<file path="src/rtl/bin2bcd_seq.sv">
// Sequential binary-to-BCD converter (double dabble, one bit per clock) feeding a 4-digit display.
// Digits, overflow flag and optional leading-zero blanking are registered on the final iteration.
module bin2bcd_seq #(
   parameter int NBITS  = 14,
   parameter int MAXVAL = 9999
) (
   input  logic             clk,
   input  logic             rst,
   input  logic             start,
   input  logic [NBITS-1:0] bin,
   input  logic             blankLZ,
   output logic             busy,
   output logic             done,
   output logic             overflow,
   output logic [3:0]       disp0,
   output logic [3:0]       disp1,
   output logic [3:0]       disp2,
   output logic [3:0]       disp3
);

   localparam int ND   = (NBITS <= 14) ? 4 : (NBITS + 2) / 3;
   localparam int BCDW = 4 * ND;
   localparam int CW   = $clog2(NBITS + 1);
   localparam logic [31:0] MAXV = 32'(MAXVAL);

   typedef enum logic {IDLE, CONV} state_t;

   state_t            state_q, state_d;
   logic [NBITS-1:0]  bin_sh_q, bin_sh_d;
   logic [BCDW-1:0]   bcd_q, bcd_d;
   logic [CW-1:0]     cnt_q, cnt_d;
   logic              blank_q, blank_d;
   logic              ovf_pend_q, ovf_pend_d;
   logic              ovf_q, ovf_d;
   logic              done_q, done_d;
   logic [15:0]       disp_q, disp_d;

   logic [BCDW-1:0]   bcd_nxt;
   logic [NBITS-1:0]  bin_nxt;
   logic [15:0]       fin;
   logic [3:0]        nib, adj;
   logic              carry;
   logic              gt;

   assign gt      = 32'(bin) > MAXV;
   assign bin_nxt = {bin_sh_q[NBITS-2:0], 1'b0};

   // Add-3 per nibble, then shift; each adjusted nibble's MSB carries into the next one up.
   always_comb begin
      bcd_nxt = '0;
      nib     = '0;
      adj     = '0;
      carry   = bin_sh_q[NBITS-1];
      for (int i = 0; i < ND; i++) begin
         nib = bcd_q[4*i +: 4];
         adj = (nib >= 4'd5) ? nib + 4'd3 : nib;
         bcd_nxt[4*i +: 4] = {adj[2:0], carry};
         carry = adj[3];
      end
   end

   always_comb begin
      fin = bcd_nxt[15:0];
      if (ovf_pend_q) begin
         fin = 16'hFFFF;
      end else if (blank_q && fin[15:12] == 4'h0) begin
         fin[15:12] = 4'hF;
         if (fin[11:8] == 4'h0) begin
            fin[11:8] = 4'hF;
            if (fin[7:4] == 4'h0) fin[7:4] = 4'hF;
         end
      end
   end

   always_comb begin
      state_d    = state_q;
      bin_sh_d   = bin_sh_q;
      bcd_d      = bcd_q;
      cnt_d      = cnt_q;
      blank_d    = blank_q;
      ovf_pend_d = ovf_pend_q;
      ovf_d      = ovf_q;
      done_d     = 1'b0;
      disp_d     = disp_q;
      case (state_q)
         IDLE: begin
            if (start) begin
               bin_sh_d   = bin;
               blank_d    = blankLZ;
               ovf_pend_d = gt;
               bcd_d      = '0;
               cnt_d      = '0;
               state_d    = CONV;
            end
         end
         CONV: begin
            bin_sh_d = bin_nxt;
            bcd_d    = bcd_nxt;
            cnt_d    = cnt_q + CW'(1);
            if (cnt_q == CW'(NBITS - 1)) begin
               state_d = IDLE;
               done_d  = 1'b1;
               ovf_d   = ovf_pend_q;
               disp_d  = fin;
            end
         end
         default: state_d = IDLE;
      endcase
   end

   always_ff @(posedge clk or negedge rst) begin
      if (!rst) begin
         state_q    <= IDLE;
         bin_sh_q   <= '0;
         bcd_q      <= '0;
         cnt_q      <= '0;
         blank_q    <= 1'b0;
         ovf_pend_q <= 1'b0;
         ovf_q      <= 1'b0;
         done_q     <= 1'b0;
         disp_q     <= '0;
      end else begin
         state_q    <= state_d;
         bin_sh_q   <= bin_sh_d;
         bcd_q      <= bcd_d;
         cnt_q      <= cnt_d;
         blank_q    <= blank_d;
         ovf_pend_q <= ovf_pend_d;
         ovf_q      <= ovf_d;
         done_q     <= done_d;
         disp_q     <= disp_d;
      end
   end

   assign busy     = (state_q == CONV);
   assign done     = done_q;
   assign overflow = ovf_q;
   assign disp0    = disp_q[3:0];
   assign disp1    = disp_q[7:4];
   assign disp2    = disp_q[11:8];
   assign disp3    = disp_q[15:12];

endmodule

</file>
<file path="config.mk">
export PLATFORM = asap7
export DESIGN_NAME = bin2bcd_seq
export DESIGN_NICKNAME = d
export VERILOG_FILES = /design/src/rtl/bin2bcd_seq.sv
export SDC_FILE = /design/constraint.sdc
export NUM_CORES = 1
export LEC_CHECK = 0
export BUFFER_PORTS_ARGS = -buffer_cell BUFx2_ASAP7_75t_R
export CAP_MARGIN = 20
export CORE_MARGIN = 2.5
export CORE_UTILIZATION = 63
export CORNER = BC
export DETAILED_ROUTE_END_ITERATION = 7
export PLACE_DENSITY = 0.86
export SYNTH_ARGS = -nofsm -noshare
export SYNTH_HDL_FRONTEND = slang
export SYNTH_SLANG_ARGS = --single-unit
</file>
<file path="constraint.sdc">
# times in ps, capacitances in fF
create_clock -name clk -period 475 [get_ports clk]
set_input_delay 23.75 -clock clk [delete_from_list [all_inputs] [get_ports clk]]
set_output_delay 23.75 -clock clk [all_outputs]
set_load 2 [all_outputs]
</file>
<file path="asap7_excerpts/config.mk">
# Some lines of asap7/config.mk
# The design's config.mk overrides what is set with ?=.
export DONT_USE_CELLS          = *x1p*_ASAP7* *xp*_ASAP7*
export DONT_USE_CELLS          += SDF* ICG*
export IO_PLACER_H             ?= M4
export IO_PLACER_V             ?= M5
export MIN_ROUTING_LAYER       ?= M2
export MIN_CLK_ROUTING_LAYER   ?= M4
export MAX_ROUTING_LAYER       ?= M7
</file>
<file path="asap7_excerpts/tech.lef">
# Some lines of asap7/lef/asap7_tech_1x_201209.lef
LAYER M1
  TYPE ROUTING ;
  DIRECTION VERTICAL ;
  PITCH 0.036 ;
  WIDTH 0.018 ;
END M1
LAYER M2
  TYPE ROUTING ;
  DIRECTION HORIZONTAL ;
  WIDTH 0.018 ;
  PITCH 0.045 0.036 ;
END M2
LAYER M3
  TYPE ROUTING ;
  DIRECTION VERTICAL ;
  PITCH 0.036 ;
  WIDTH 0.018 ;
END M3
LAYER M4
  TYPE ROUTING ;
  DIRECTION HORIZONTAL ;
  PITCH 0.048 ;
  WIDTH 0.024 ;
END M4
LAYER M5
  TYPE ROUTING ;
  DIRECTION VERTICAL ;
  PITCH 0.048 ;
  WIDTH 0.024 ;
END M5
LAYER M6
  TYPE ROUTING ;
  DIRECTION HORIZONTAL ;
  PITCH 0.064 ;
  WIDTH 0.032 ;
END M6
LAYER M7
  TYPE ROUTING ;
  DIRECTION VERTICAL ;
  PITCH 0.064 ;
  WIDTH 0.032 ;
  TYPE ROUTING ;
  DIRECTION VERTICAL ;
END M7
# Some lines of asap7/lef/asap7sc7p5t_28_R_1x_220121a.lef
SITE asap7sc7p5t
  CLASS CORE ;
  SIZE 0.054 BY 0.270 ;
END asap7sc7p5t
</file>
<file path="asap7_excerpts/setRC.tcl">
# Some lines of asap7/setRC.tcl
# Resistance in kohm and capacitance in fF, per um of wire. Final timing uses extracted values instead.
set_layer_rc -layer M2 -resistance 4.62311E-02 -capacitance 1.84542E-01
set_layer_rc -layer M3 -resistance 3.63251E-02 -capacitance 1.53955E-01
set_layer_rc -layer M4 -resistance 2.03083E-02 -capacitance 1.89434E-01
set_layer_rc -layer M5 -resistance 1.93005E-02 -capacitance 1.71593E-01
set_layer_rc -layer M6 -resistance 1.18619E-02 -capacitance 1.76146E-01
set_layer_rc -layer M7 -resistance 1.25311E-02 -capacitance 1.47030E-01
set_wire_rc -signal -resistance 3.23151E-02 -capacitance 1.73323E-01
set_wire_rc -clock -resistance 5.13971E-02 -capacitance 1.44549E-01
</file>
<file path="asap7_excerpts/cells.lib">
/* Parts of the Liberty data used for synthesis and timing (excerpt, values as in the source). It
   holds, for a selection of cell families, the type with the most instances after synthesis of the
   first run. It also covers part of the worst setup path after synthesis of the first run. Some of
   that path's arcs have their delay table, with only the index points near the path's slews and
   loads. Of an arc's conditions, only those that set its delay on the path are kept. The other
   tables are samples, cut to their first index points. Units and nominal conditions, the same in
   each file, are given once. Other cells, attributes and tables are omitted. */
/* asap7/lib/NLDM/asap7sc7p5t_AO_RVT_FF_nldm_211120.lib.gz */
library (asap7sc7p5t_AO_RVT_FF_nldm_211120) {
  delay_model : table_lookup;
  capacitive_load_unit (1,ff);
  leakage_power_unit : "1pW";
  time_unit : "1ps";
  voltage_unit : "1V";
  nom_temperature : 0;
  nom_voltage : 0.77;
  operating_conditions (PVT_0P77V_0C) {
    process : 1;
    temperature : 0;
    voltage : 0.77;
  }
  lu_table_template (delay_template_7x7_x1) {
    variable_1 : input_net_transition;
    variable_2 : total_output_net_capacitance;
  }
  cell (AO21x1_ASAP7_75t_R) {
    area : 0.08748;
    pin (Y) {
      direction : output;
      function : "(A1 * A2) + (B)";
      timing () {
        related_pin : "A1";
        timing_sense : positive_unate;
        timing_type : combinational;
        cell_fall (delay_template_7x7_x1) {
          index_1 ("20, 40, 80");
          index_2 ("0.72, 1.44");
          values ( \
            "18.6259, 20.8265", \
            "22.8343, 25.0844", \
            "28.8652, 31.261" \
          );
        }
      }
    }
    pin (A1) {
      direction : input;
      capacitance : 0.620008;
    }
    pin (A2) {
      direction : input;
      capacitance : 0.634173;
    }
    pin (B) {
      direction : input;
      capacitance : 0.634463;
    }
  }
  cell (AOI22x1_ASAP7_75t_R) {
    area : 0.1458;
    pin (Y) {
      direction : output;
      function : "(!A1 * !B1) + (!A1 * !B2) + (!A2 * !B1) + (!A2 * !B2)";
      timing () {
        related_pin : "B1";
        timing_sense : negative_unate;
        timing_type : combinational;
        when : "(!A1 * A2 * B2)";
        cell_rise (delay_template_7x7_x1) {
          index_1 ("20, 40, 80");
          index_2 ("0.72, 1.44");
          values ( \
            "12.6833, 14.7445", \
            "15.7451, 18.2002", \
            "20.14, 23.2298" \
          );
        }
      }
    }
    pin (A1) {
      direction : input;
      capacitance : 1.19891;
    }
    pin (A2) {
      direction : input;
      capacitance : 1.33496;
    }
    pin (B1) {
      direction : input;
      capacitance : 1.10319;
    }
    pin (B2) {
      direction : input;
      capacitance : 1.24856;
    }
  }
}
/* asap7/lib/NLDM/asap7sc7p5t_INVBUF_RVT_FF_nldm_220122.lib.gz */
library (asap7sc7p5t_INVBUF_RVT_FF_nldm_211120) {
  cell (INVx1_ASAP7_75t_R) {
    area : 0.04374;
    leakage_power () {
      value : 32.6162;
    }
    pin (Y) {
      direction : output;
      function : "!A";
    }
    pin (A) {
      direction : input;
      capacitance : 0.683716;
    }
  }
}
/* asap7/lib/NLDM/asap7sc7p5t_SIMPLE_RVT_FF_nldm_211120.lib.gz */
library (asap7sc7p5t_SIMPLE_RVT_FF_nldm_250407) {
  lu_table_template (delay_template_7x7) {
    variable_1 : input_net_transition;
    variable_2 : total_output_net_capacitance;
  }
  cell (NAND2x1_ASAP7_75t_R) {
    area : 0.08748;
    cell_leakage_power : 73.0228;
    leakage_power () {
      value : 73.0228;
    }
    pin (Y) {
      direction : output;
      function : "(!A) + (!B)";
    }
    pin (A) {
      direction : input;
      capacitance : 1.07898;
    }
    pin (B) {
      direction : input;
      capacitance : 1.08055;
    }
  }
  cell (OR4x1_ASAP7_75t_R) {
    area : 0.10206;
    pin (Y) {
      direction : output;
      function : "(A) + (B) + (C) + (D)";
      timing () {
        related_pin : "A";
        timing_sense : positive_unate;
        timing_type : combinational;
        cell_fall (delay_template_7x7) {
          index_1 ("5, 10, 20, 40");
          index_2 ("0.72, 1.44");
          values ( \
            "21.6998, 24.5747", \
            "22.7491, 25.6279", \
            "25.4538, 28.3186", \
            "30.3312, 33.297" \
          );
        }
      }
    }
    pin (A) {
      direction : input;
      capacitance : 0.65693;
    }
    pin (B) {
      direction : input;
      capacitance : 0.613645;
    }
    pin (C) {
      direction : input;
      capacitance : 0.612334;
    }
    pin (D) {
      direction : input;
      capacitance : 0.630443;
    }
  }
  cell (OR5x2_ASAP7_75t_R) {
    area : 0.13122;
    pin (Y) {
      direction : output;
      function : "(A) + (B) + (C) + (D) + (E)";
      timing () {
        related_pin : "E";
        timing_sense : positive_unate;
        timing_type : combinational;
        cell_fall (delay_template_7x7) {
          index_1 ("5, 10, 20");
          index_2 ("2.88, 5.76");
          values ( \
            "42.3403, 48.0643", \
            "43.2119, 48.9314", \
            "44.6497, 50.3752" \
          );
        }
      }
    }
    pin (A) {
      direction : input;
      capacitance : 0.567263;
    }
    pin (B) {
      direction : input;
      capacitance : 0.522543;
    }
    pin (C) {
      direction : input;
      capacitance : 0.520554;
    }
    pin (D) {
      direction : input;
      capacitance : 0.52043;
    }
    pin (E) {
      direction : input;
      capacitance : 0.562403;
    }
  }
  cell (XOR2x2_ASAP7_75t_R) {
    area : 0.16038;
    pin (Y) {
      direction : output;
      function : "(A * !B) + (!A * B)";
      timing () {
        related_pin : "B";
        timing_sense : positive_unate;
        timing_type : combinational;
        when : "!A";
        cell_fall (delay_template_7x7) {
          index_1 ("5, 10");
          index_2 ("1.44, 2.88");
          values ( \
            "18.7684, 21.3454", \
            "19.9638, 22.5394" \
          );
        }
      }
    }
    pin (A) {
      direction : input;
      capacitance : 0.995826;
    }
    pin (B) {
      direction : input;
      capacitance : 1.08174;
    }
  }
}
/* asap7/lib/NLDM/asap7sc7p5t_SEQ_RVT_FF_nldm_220123.lib */
library (asap7sc7p5t_SEQ_RVT_FF_nldm_220123) {
  lu_table_template (delay_template_7x7) {
    variable_1 : input_net_transition;
    variable_2 : total_output_net_capacitance;
  }
  power_lut_template (passive_power_template_7x1) {
    variable_1 : input_transition_time;
  }
  cell (DFFASRHQNx1_ASAP7_75t_R) {
    area : 0.37908;
    leakage_power () {
      value : 190.671;
    }
    pin (QN) {
      direction : output;
      function : "IQN";
      timing () {
        related_pin : "CLK";
        timing_sense : non_unate;
        timing_type : rising_edge;
        cell_fall (delay_template_7x7) {
          index_1 ("5, 10, 20");
          index_2 ("2.88, 5.76");
          values ( \
            "46.7566, 56.3899", \
            "48.2945, 57.9249", \
            "51.0991, 60.73" \
          );
        }
      }
    }
    pin (CLK) {
      direction : input;
      capacitance : 0.503152;
      internal_power () {
        when : "(!D * !RESETN * !SETN * !QN)";
        rise_power (passive_power_template_7x1) {
          index_1 ("5, 10, 20");
          values ( \
            "0.3345, 0.32966, 0.324972" \
          );
        }
      }
    }
    pin (D) {
      direction : input;
      capacitance : 0.623429;
    }
    pin (RESETN) {
      direction : input;
      capacitance : 0.802909;
    }
    pin (SETN) {
      direction : input;
      capacitance : 1.16446;
    }
    ff (IQN,IQNN) {
      clear : "!SETN";
      clocked_on : "CLK";
      next_state : "!D";
      preset : "!RESETN";
    }
  }
}
</file>
Yosys cells after proc, flatten, opt, wreduce, memory -nomap -nowiden
Index checks and enable logic that the tools add are counted.

word-level totals
  bits in registers = 55
  output and inout bits = 19
  word-level logic and storage cells = 48
  bits of input ports = 18

cells by class
  equality and inequality tests = 2
  muxes and demuxes = 20
  add/sub/neg operators = 5
  $lt $le $gt $ge = 5
  bitwise gates (word level) = 1
  reduce and logical (&&, ||, !) cells = 6

operator list
  kind                    number
  $pmux W16 S2            1
  $pmux W14 S2            1
  $mux W12                2
  $mux W4                 6
  $ge A4 B3 Y1 const B    4
  $mux W16                1
  $gt A14 B14 Y1 const B  1
  $mux W14                1
  $add A4 B2 Y4 const B   3
  $logic_not A4 Y1        3
  $mux W8                 1
  $pmux W4 S2             1
  $add A4 B1 Y4 const B   1
  $eq A4 B4 Y1 const B    1
  $mux W1                 4
  $reduce_and A2 Y1       2
  $add A3 B2 Y3 const B   1
  $mux W3                 1
  $ne A2 B2 Y1 const B    1
  $pmux W1 S2             1
  $logic_and A1 B1 Y1     1
  $not A1 Y1              1

Longest topological paths before layout
Gate-level depths: netlist of the first run.

  depth after elaboration = 7
  depth in mapped cells = 7
  mapped depth without buffers = 6

Worst setup path before layout of the first run
Ideal clock, no wire load.

  path type = register to register
  start point = reg bcd_q[4]
  end point = reg disp_q[4]
  library setup time = 15.5 ps
  arrival time = 176.8 ps
  buffers on the path = 0
  data required time = 459.5 ps
  slack = 282.7 ps
  clock period less this slack = 192.3 ps
  cell stages (with the launch flop) = 6
  path through = DFFASRHQNx1 AO21x1 XOR2x2 OR4x1 OR5x2 AOI22x1

between the ends
  longest elaborated chain between the ends = 7
  elaborated cells on any way between the ends = 9
  those cells by class = add/sub (1); order compare (1); mux (5); reduce/logical (2)

RTL lines
  item                                           RTL line  text
  from (decl)                                    30        logic [BCDW-1:0] bcd_q, bcd_d;
  from (signal assigned)                         115       bcd_q <= '0;
  from (signal assigned)                         125       bcd_q <= bcd_d;
  $add A4 B2 Y4 or $ge A4 B3 Y1 (tied branches)  56        adj = (nib >= 4'd5) ? nib + 4'd3 : nib;
  $mux W4 *                                      56
  $logic_not A4 Y1                               70        if (fin[7:4] == 4'h0) fin[7:4] = 4'hF;
  $mux W4                                        70
  $mux W8 *                                      68        if (fin[11:8] == 4'h0) begin
  $mux W12 *                                     66        end else if (blank_q && fin[15:12] == 4'h0) begin
  $mux W12 *                                     64        if (ovf_pend_q) begin
  to (signal assigned)                           131       disp_q <= disp_d;
  to (decl)                                      36        logic [15:0] disp_q, disp_d;

Mark *: on every way between the ends. The rest lies on a longest branch, timed or not.
A chain may end at the register's enable or synchronous reset.

Worst setup path in the final report of the first run
  start point = reg state_q (netlist: busy)
  end point = out busy

RTL lines
  item                    RTL line  text
  from (decl)             28        state_t state_q, state_d;
  from (signal assigned)  123       state_q <= state_d;
  to (decl)               12        output logic busy,

No word-level cell between the ends.

The excerpt's cells in the synthesized netlist of the first run
instances and area
  library cell                   number  area of all instances (µm²)
  DFFASRHQNx1                    55      20.849
  INVx1                          37      1.618
  NAND2x1                        27      2.362
  AO21x1                         21      1.837
  AOI22x1                        15      2.187
  OR4x1                          3       0.306
  XOR2x2                         2       0.321
  OR5x2                          1       0.131
  types not in the excerpt (19)  127     12.962
  all cells                      288     42.574

Worst setup path after synthesis of the first run, arc by arc
Ideal clock, no wire load.

launch
  path type = register to register
  clock arrival at the launching flip-flop = 0.0 ps

arcs
  library cell  timing arc  edges         slew at the input (ps)  load (fF)  cell delay (ps)
  DFFASRHQNx1   CLK -> QN   rise -> fall  0.0                     3.95       48.8
  AO21x1        A1 -> Y     fall -> fall  31.9                    1.08       22.2
  XOR2x2        B -> Y      fall -> fall  9.4                     2.39       21.5
  OR4x1         A -> Y      fall -> fall  10.9                    1.14       24.7
  OR5x2         E -> Y      fall -> fall  12.1                    4.56       46.9
  AOI22x1       B1 -> Y     fall -> rise  22.5                    0.62       12.8

end of the path
  arrival time = 176.8 ps
  data required time = 459.5 ps
  slack = 282.7 ps

==> flow_metrics.tcl, run 1 <==
set metrics [dict create \
    yosys_warnings 1 \
    die_h_um 13.2 \
    die_w_um 13.2 \
    skew_ps 3.91 \
    start_kind "register" \
    power_mw 0.905 \
    synth_common_cells "DFFASRHQNx1, INVx1, NAND2x1" \
    clk_pin_slew_ps 32 \
    cts_resized 0 \
    pin_count 37 \
    cts_htree_levels 2 \
    drt_pre_antenna_iters 4 \
    start_util 0.667 \
    endpoint_kind "output port" \
    fin_crit_sh 0.645 \
    power_density_nw_per_um2 18500 \
    yosysUniqueCellTypes 27 \
    vdd_ir_drop_max_uv 3810 \
    synthToLayoutAreaGrowth_pct 14.7 \
    cts_buffers 5 \
    hold_class "in -> reg" \
    period_minus_slack_ps 306 \
    clock_latency_ps 42 \
    grt_usage 0.0528 \
    rsz0062_at_grt "no" \
    async_flop_share 1.00 \
    gp_congestion 0.537 \
    worst_ep_required_time_ps 451 \
    wl_per_cell_um 1.78 \
    finalHoldViolations 0 \
    rr_startpoint "cnt_q[0]" \
    startpoint "busy" \
    core-area_um2 63.8 \
    diodes 0 \
    nFillCells 315 \
    arrival_ps 283 \
    die_area_um2 175 \
    grt_max_degree 56 \
    vias 2856 \
    outcome "finished, final reports clean" \
    synth_comb_area_leader "compound AO/OA/AOI/OAI gates" \
    rrSetupSlack_ps 191 \
    synth_adder_area_share 0 \
    drive_gt1_frac 0.235 \
    overflow 0 \
    finalSetupViolCount 0 \
    synth_cells 288 \
    synth.most_common_cell "DFFASRHQNx1" \
    port_buffers 36 \
    p_leak_nw 21.5 \
    grt_pass1_wl_mm 1.25 \
    syn_area_um2 42.6 \
    cts_tree "built" \
    cts_buffer_depth 2 \
    yosys_most_used_dff "DFFASRHQNx1" \
    routed_wl_um 763 \
    vias_per_cell 6.66 \
    synth-simple-area-share 0.169 \
    synth_top_area_share 0.490 \
    drv_slew 0 \
    rows 29 \
    clock_sinks 55 \
    hp-start "bin[13]" \
    fmax_mhz 3260 \
    fin_nets 388 \
    drtIter0Drc 127 \
    drc 0 \
    synth_compound_area_frac 0.249 \
    ant_nets 0 \
    worstMarginPinSlew_ps 224 \
    max_cap_viol_count 0 \
    syn_avg_cell_area_um2 0.148 \
    grt_pass1_vias 2565 \
    yosysSeqAreaShare 0.490 \
    hpwl_um 577 \
    synth_area_leaders "DFFASRHQNx1, NAND2x1, AOI22x1" \
    setup-tns-final_ps 0 \
    synth_seq_cells 55 \
    path_max_fanout 38 \
    synth_xor_xnor_area_share 0.0188 \
    clock-root-buffer "BUFx2" \
    synth_top_area_cell "DFFASRHQNx1" \
    relSlewSlack 0.299 \
    critPathKind "reg -> out" \
]
-- critical path: stages, from the launching register on --
cell         delay, ps
DFFASRHQNx1         47
BUFx3               42
INVx1               99
BUFx2               41
-- power breakdown --
group | leakage, nW | internal (mW) | switching (mW) | total (mW)
clock network | 0.533 | 0.0341 | 0.0512 | 0.0853
logic | 14.6 | 0.213 | 0.215 | 0.428
registers | 6.37 | 0.293 | 0.0979 | 0.391
total | 21.5 | 0.540 | 0.365 | 0.905
-- state kept, by name (all words and copies together), names as in the netlist --
signal / cells
ovf_pend_q: 1
cnt_q: 4
bcd_q: 16
disp_q: 16
busy: 1
blank_q: 1
done: 1
overflow: 1
bin_sh_q: 14
-- cell type report --
class	instances	area, µm²	share of cell area
clock buffers	8	0.744	0.0152
flip-flops and latches	55	20.8	0.427
repair buffers	39	2.86	0.0585
tie cells	55	2.41	0.0493
well taps	58	1.69	0.0346
inverters	38	1.68	0.0343
multi-input cells	176	18.6	0.381
-- logic make-up (layout without fill, tap and decap cells) --
kind of cell	Yosys count	after routing
AO/OA/AOI/OAI	93	93
AND/OR/NAND/NOR	78	78
buffers and inverters	56	85
flip-flops	55	55
XOR/XNOR	5	5
other	1	55
-- metrics by stage --
| stage | cell area, µm² | hold slack (ps) | util | std cells | setup WS [ps] |
|---|---|---|---|---|---|
| 4_1_cts | 48.8 | 1.56 | 0.765 | 429 | 171 |
| 2_1_floorplan | 44.9 | 6.85 | - | 342 | 283 |
| 3_3_place_gp | 47.9 | 37.7 | 0.751 | 419 | 205 |
| 6_report | 48.8 | 3.33 | 0.765 | 429 | 169 |
| 3_5_place_dp | 47.9 | 37.8 | 0.751 | 419 | 198 |
| 5_1_grt | 48.8 | 0.672 | 0.765 | 429 | 154 |
-- placed cells by master (no fill, tap or decap) --
master / count
AND2x2: 6
AND3x1: 12
AND3x4: 1
AND4x1: 2
AO21x1: 21
AOI21x1: 15
AOI22x1: 15
BUFx12: 1
BUFx2: 45
BUFx3: 1
DFFASRHQNx1: 55
INVx1: 37
INVx2: 1
NAND2x1: 27
NOR2x1: 6
NOR3x1: 2
OA211x2: 18
OA21x2: 7
OAI21x1: 16
OAI22x1: 1
OR2x2: 1
OR3x1: 17
OR4x1: 3
OR5x2: 1
TIEHIx1: 55
XNOR2x2: 3
XOR2x2: 2
-- routing by layer --
| metal | vias up | GRT usage | wire [µm] |
|---|---|---|---|
| M6 | 0 | 0 | 0 |
| M4 | 25 | 0.0164 | 85 |
| M1 | 1087 | - | - |
| M2 | 1555 | 0.114 | 267 |
| M7 | - | 0 | 0 |
| M5 | 0 | 0.0162 | 19 |
| M3 | 189 | 0.109 | 391 |
-- final timing paths --
check / endpoint / cells past startpoint
max: busy / 3
max reg2reg: disp_q[14] / 5
max in group asynchronous: cnt_q[3] / 1
min in group asynchronous: bcd_q[14] / 1
min: ovf_pend_q / 3
min reg2reg: bin_sh_q[3] / 1
-- timing repair --
| action | in CTS | in global routing |
|---|---|---|
| hold endpoints to repair | 2 | 0 |
| hold buffers | 2 | 0 |
| setup buffers | 0 | 0 |
(Power assumes the default switching activity.)
==> run 2, diff against run 1 <==
- ABC_AREA: default -> 1
- CORE_UTILIZATION: 63 -> 53
- PLACE_DENSITY: 0.86 -> 0.78
- clock period: 475 -> 270 ps (I/O delays scaled with it)
==> flow_metrics.tcl, run 2 <==
set metrics [dict create \
    path_max_fanout 25 \
    synth_common_cells "INVx1, DFFASRHQNx1, NOR2x1" \
    routed_wl_um 736 \
    rrSetupSlack_ps 68 \
    final_area_um2 50.0 \
    port_buffers 36 \
    pin_count 37 \
    power_mw 1.73 \
    reg_top3 "bcd_q x16, disp_q x16, bin_sh_q x14" \
    drt_pre_antenna_iters 3 \
    crit_slowest_cell "DFFASRHQNx1" \
    hold_slack_ps -4.85 \
    pwr-share-seq 0.371 \
    place_area_um2 47.2 \
    path_depth 6 \
    finalSetupViolCount 0 \
    start_kind "register" \
    setup_ws_ps 68.3 \
    synth-simple-area-share 0.120 \
    instances_no_fill 452 \
    period_minus_slack_ps 202 \
    max_cap_viol_count 0 \
    crit_path_cell_trace "INVx3, AND3x1, AND3x1, BUFx3, NOR2x1, AOI21x1" \
    ant_nets 0 \
    synth_top_area_cell "DFFASRHQNx1" \
    reg2reg_depth 6 \
    final_cell_mix "BUFx2, INVx1, DFFASRHQNx1, TIEHIx1, NOR2x1" \
    fmax_mhz 4960 \
    synth.most_common_cell "INVx1" \
    yosysSeqAreaShare 0.504 \
    async_flop_share 1.00 \
    cts_tree "built" \
    overflow 0 \
    rr_endpoint "disp_q[10]" \
    endpoint_kind "register" \
    rows 31 \
    drive_gt1_frac 0.244 \
    power.internal_mw 0.984 \
    vias 2712 \
    worstSetupEndpoint "disp_q[10]" \
    gp_congestion 0.535 \
    finalHoldViolations 3 \
    clkPwrFrac 0.096 \
    synth_comb_area_leader "compound AO/OA/AOI/OAI gates" \
    synthToLayoutAreaGrowth_pct 20.7 \
    synth_cells 277 \
    outcome "complete, but fails checks" \
    final_util 0.683 \
    drtIter0Drc 64 \
    worstMarginPinSlew_ps 185 \
    die_area_um2 191 \
    cts_htree_levels 2 \
    cpMostUsedCell "AND3x1" \
    startpoint "busy" \
    syn_avg_cell_area_um2 0.149 \
    synth_seq_cells 55 \
    worst_ep_required_time_ps 300 \
    synth_xor_xnor_area_share 0.0232 \
    die_h_um 13.8 \
    vdd_ir_drop_max_uv 7700 \
    grt_pass1_vias 2609 \
    critPathKind "reg -> reg" \
    violations "negative hold slack" \
    hpwl_um 541 \
    nFillCells 382 \
    cts_buffers 5 \
    p_sw_frac 0.430 \
    yosys_warnings 1 \
    clock_sinks 55 \
    yosys_most_used_dff "DFFASRHQNx1" \
    arrival_ps 232 \
    grt_max_degree 56 \
    core-area_um2 73.2 \
    vias_per_cell 6.00 \
    routedLengthm2_um 283 \
    synth_top_area_share 0.504 \
    clk_pin_slew_ps 35 \
    pwr-share-comb 0.532 \
    yosysUniqueCellTypes 30 \
    multi_input_area_um2 16.5 \
    placed_cells 417 \
    clock-root-buffer "BUFx2" \
    die_w_um 13.8 \
    cts_buffer_depth 2 \
    setup-tns-final_ps 0 \
    wl_per_cell_um 1.63 \
    diodes 0 \
    synth_area_leaders "DFFASRHQNx1, INVx1, AO22x1" \
    cp_num_buf_inv 2 \
    path_delay_family "simple AND/OR/NAND/NOR gates" \
    synth_compound_area_frac 0.255 \
    power_switching_mw 0.744 \
    rsz0062_at_grt "no" \
    start_util 0.565 \
    synth_adder_area_share 0 \
    relSlewSlack 0.423 \
    rr_startpoint "busy" \
    syn_area_um2 41.4 \
    drv_slew 0 \
    fin_nets 407 \
    drc 0 \
    seq_area_um2 20.8 \
    max_stage_delay_ps 53 \
    p_leak_nw 21.2 \
    pre_cts_slack_ps 73.7 \
    grt_usage 0.0481 \
    fin_crit_sh 0.747 \
    hold_class "in -> async" \
    grt_pass1_wl_mm 1.24 \
    power_density_nw_per_um2 34600 \
    skew_ps 5.17 \
    final_common_cell "BUFx2" \
    m3_length_um 368 \
    dr_wl_m4_um 58 \
    clock_latency_ps 44 \
]
run 2: changes by cell type in the layout (fill, tap and decap cells not counted), sizes merged, moves of 15 or more:
cell and change:
BUF +26, NOR2 +15, OA211 -18, INV +24
AO22 +17, OR3 -17
run 2: cell type report:
cell class	count	share of cell area
timing repair buffer	66	0.0971
inverter	61	0.0546
clock buffer	7	0.0155
tie	55	0.0481
sequential	55	0.417
tap	62	0.0362
multi-input combinational	145	0.330
clock inverter	1	0.00146
run 2: routing by layer:
layer  part of all wire  global-route usage
M2                 0.38               0.102
M3                 0.50              0.0979
M4                0.079              0.0182
M5                0.034              0.0150
M6                    0                   0
M7                    0                   0
run 2: kinds of logic after synthesis:
kind of cell              after synthesis
xor gates and xnor gates                6
buffers and inverters                  76
and+or+nand+nor                        52
other                                   1
AOI/OAI and AO/OA                      87
DFF                                    55
run 2: power by group through the flow:
stage	combinational, mW	sequential (mW)	clock [mW]
finish	0.919	0.641	0.166
global route	0.971	0.651	0.177
CTS	0.925	0.642	0.168
detailed placement	0.911	0.651	0
global placement	0.902	0.650	0
floorplan	0.842	0.610	0
run 2: worst min path at each step:
stage / startpoint / end / slack (ps)
after floorplan: rst / bcd_q[0] / -3
after global placement: blankLZ / blank_q / 28
after detailed placement: blankLZ / blank_q / 29
after CTS: blankLZ / blank_q / 1
after global routing: bin[10] / bin_sh_q[10] / 0.6
final: rst / disp_q[13] / -5
run 2: timing repair:
item / in CTS / in global routing
setup buffers: 0 / 0
hold buffers: 24 / 3
hold endpoints to repair: 16 / 3
gates resized for setup: 0 / 0
run 2: worst reg2reg max path, delay by kind of cell (launching register included):
family                 cells  stage delay, ps
buffers and inverters      2              54
AND/OR/NAND/NOR            3              72
AO/OA/AOI/OAI              1              10
flip-flops                 1              53
==> run 3, diff against run 2 <==
- ABC_AREA: 1 -> 0
- clock period: 270 -> 160 ps (I/O delays scaled with it)
==> flow_metrics.tcl, run 3 (synthesis results as in run 1) <==
set metrics [dict create \
    outcome "complete, but fails checks" \
    violations "negative setup slack" \
    cts_tree "built" \
    start_util 0.553 \
    pin_count 37 \
    p_leak_nw 29.7 \
    crit_path_cell_trace "AO21x1, XOR2x2, OR4x1, OR5x2, AOI22x1" \
    drtIter0Drc 86 \
    reg2reg_depth 5 \
    grt_pass1_vias 2877 \
    cp_num_buf_inv 0 \
    place_area_um2 52.1 \
    m3_length_um 431 \
    drt_pre_antenna_iters 4 \
    final_cell_mix "BUFx2, DFFASRHQNx1, TIEHIx1, BUFx3, INVx1" \
    clock_sinks 55 \
    rows 32 \
    finalSetupViolCount 17 \
    setup_ws_ps -24.4 \
    cts_buffer_depth 2 \
    relSlewSlack 0.763 \
    drc 0 \
    ant_nets 0 \
    hold_class "in -> reg" \
    final_area_um2 56.5 \
    hold_path_depth 5 \
    max_stage_delay_ps 47 \
    fin_nets 472 \
    skew_ps 4.74 \
    port_buffers 36 \
    die_area_um2 195 \
    die_h_um 14.0 \
    drive_gt1_frac 0.380 \
    rsz0062_at_grt "yes" \
    path_depth 5 \
    final_util 0.734 \
    crit_slowest_cell "DFFASRHQNx1" \
    path_max_fanout 4 \
    dr_wl_m4_um 96 \
    fin_crit_sh 1.15 \
    die_w_um 14.0 \
    finalHoldViolations 0 \
    path_delay_family "simple AND/OR/NAND/NOR gates" \
    fmax_mhz 5420 \
    core-area_um2 77.0 \
    vias 3202 \
    clock-root-buffer "BUFx2" \
    arrival_ps 213 \
    grt_usage 0.0530 \
    critPathKind "reg -> reg" \
    endpoint_kind "register" \
    overflow 0 \
    wl_per_cell_um 1.65 \
    hold_slack_ps 2.84 \
    vdd_ir_drop_max_uv 13100 \
    pre_cts_slack_ps -22.8 \
    hpwl_um 649 \
    cts_htree_levels 2 \
    routed_wl_um 854 \
    worstMarginPinSlew_ps 75.9 \
    start_kind "register" \
    grt_max_degree 42 \
    routedLengthm2_um 308 \
    clock_latency_ps 43 \
    period_minus_slack_ps 184 \
    vias_per_cell 6.19 \
    grt_pass1_wl_mm 1.37 \
    worst_ep_required_time_ps 189 \
    synthToLayoutAreaGrowth_pct 32.8 \
    drv_slew 0 \
    max_cap_viol_count 0 \
    final_common_cell "BUFx2" \
    power_density_nw_per_um2 54000 \
    clk_pin_slew_ps 33 \
    diodes 0 \
    gp_congestion 0.587 \
    cts_buffers 5 \
    reg_top3 "bcd_q x16, disp_q x16, bin_sh_q x14" \
]
[run 3: cell types whose count changed in the layout (fill, tap and decap cells not counted), sizes merged, moves of 4 or more]
cell | previous run | this run
INV | 62 | 38
OA211 | 0 | 18
NOR2 | 21 | 6
OA21 | 3 | 7
OAI22 | 14 | 1
AOI22 | 8 | 15
NAND2 | 14 | 27
AO22 | 17 | 0
OAI21 | 7 | 16
OR3 | 0 | 17
BUF | 73 | 129
AND3 | 6 | 13
[run 3: timing repair]
item                                    4_1_cts  5_1_grt
gates resized for setup                      15        2
setup buffers                                 5       16
hold endpoints to repair                     43        1
endpoints found under the setup margin       20       21
pin swaps                                    12        1
hold buffers                                 23        1
[run 3: metal layers]
layer	share of wire	GRT usage	vias to the layer above
M1	-	-	1253
M2	0.36	0.117	1728
M3	0.50	0.108	203
M4	0.11	0.0196	18
M5	0.020	0.0115	0
M6	0	0	0
M7	0	0	-
[run 3: metrics by stage]
step / setup TNS, ps / power (mW) / cells
after floorplan: -204 / 2.24 / 342
after global placement: -212 / 2.68 / 467
after detailed placement: -238 / 2.71 / 467
after CTS: -202 / 2.97 / 501
after global routing: -278 / 3.16 / 517
final: -203 / 3.05 / 517
[run 3: layout make-up]
type / count / area, µm²
well taps: 64 / 1.87
multi-input cells: 176 / 18.7
inverters: 38 / 1.74
tie cells: 55 / 2.41
clock buffers: 6 / 0.437
fillers: 370 / 20.4
repair buffers: 123 / 10.5
flip-flops and latches: 55 / 20.8
[run 3: path summary, 6_finish.rpt]
kind,startpoint,to,slack [ps]
max,bcd_q[6],disp_q[6],-24
min,bin[3],bin_sh_q[3],3
max reg2reg,bcd_q[6],disp_q[6],-24
min reg2reg,bin_sh_q[10],bin_sh_q[11],38
max in group asynchronous,rst,bcd_q[15],127
min in group asynchronous,rst,overflow,8
[run 3: where the power goes]
group / internal, mW / switching [mW] / leakage, nW
clock: 0.0508 / 0.150 / 0.261
combinational: 0.956 / 0.827 / 23.1
sequential: 0.870 / 0.199 / 6.37
total: 1.88 / 1.18 / 29.7
[run 3: worst reg2reg max path, delay by kind of cell, from the launching register on]
kind | cells | stage delay, ps
DFF | 1 | 47
xor gates and xnor gates | 1 | 20
AOI/OAI and AO/OA | 2 | 33
and+or+nand+nor | 2 | 71
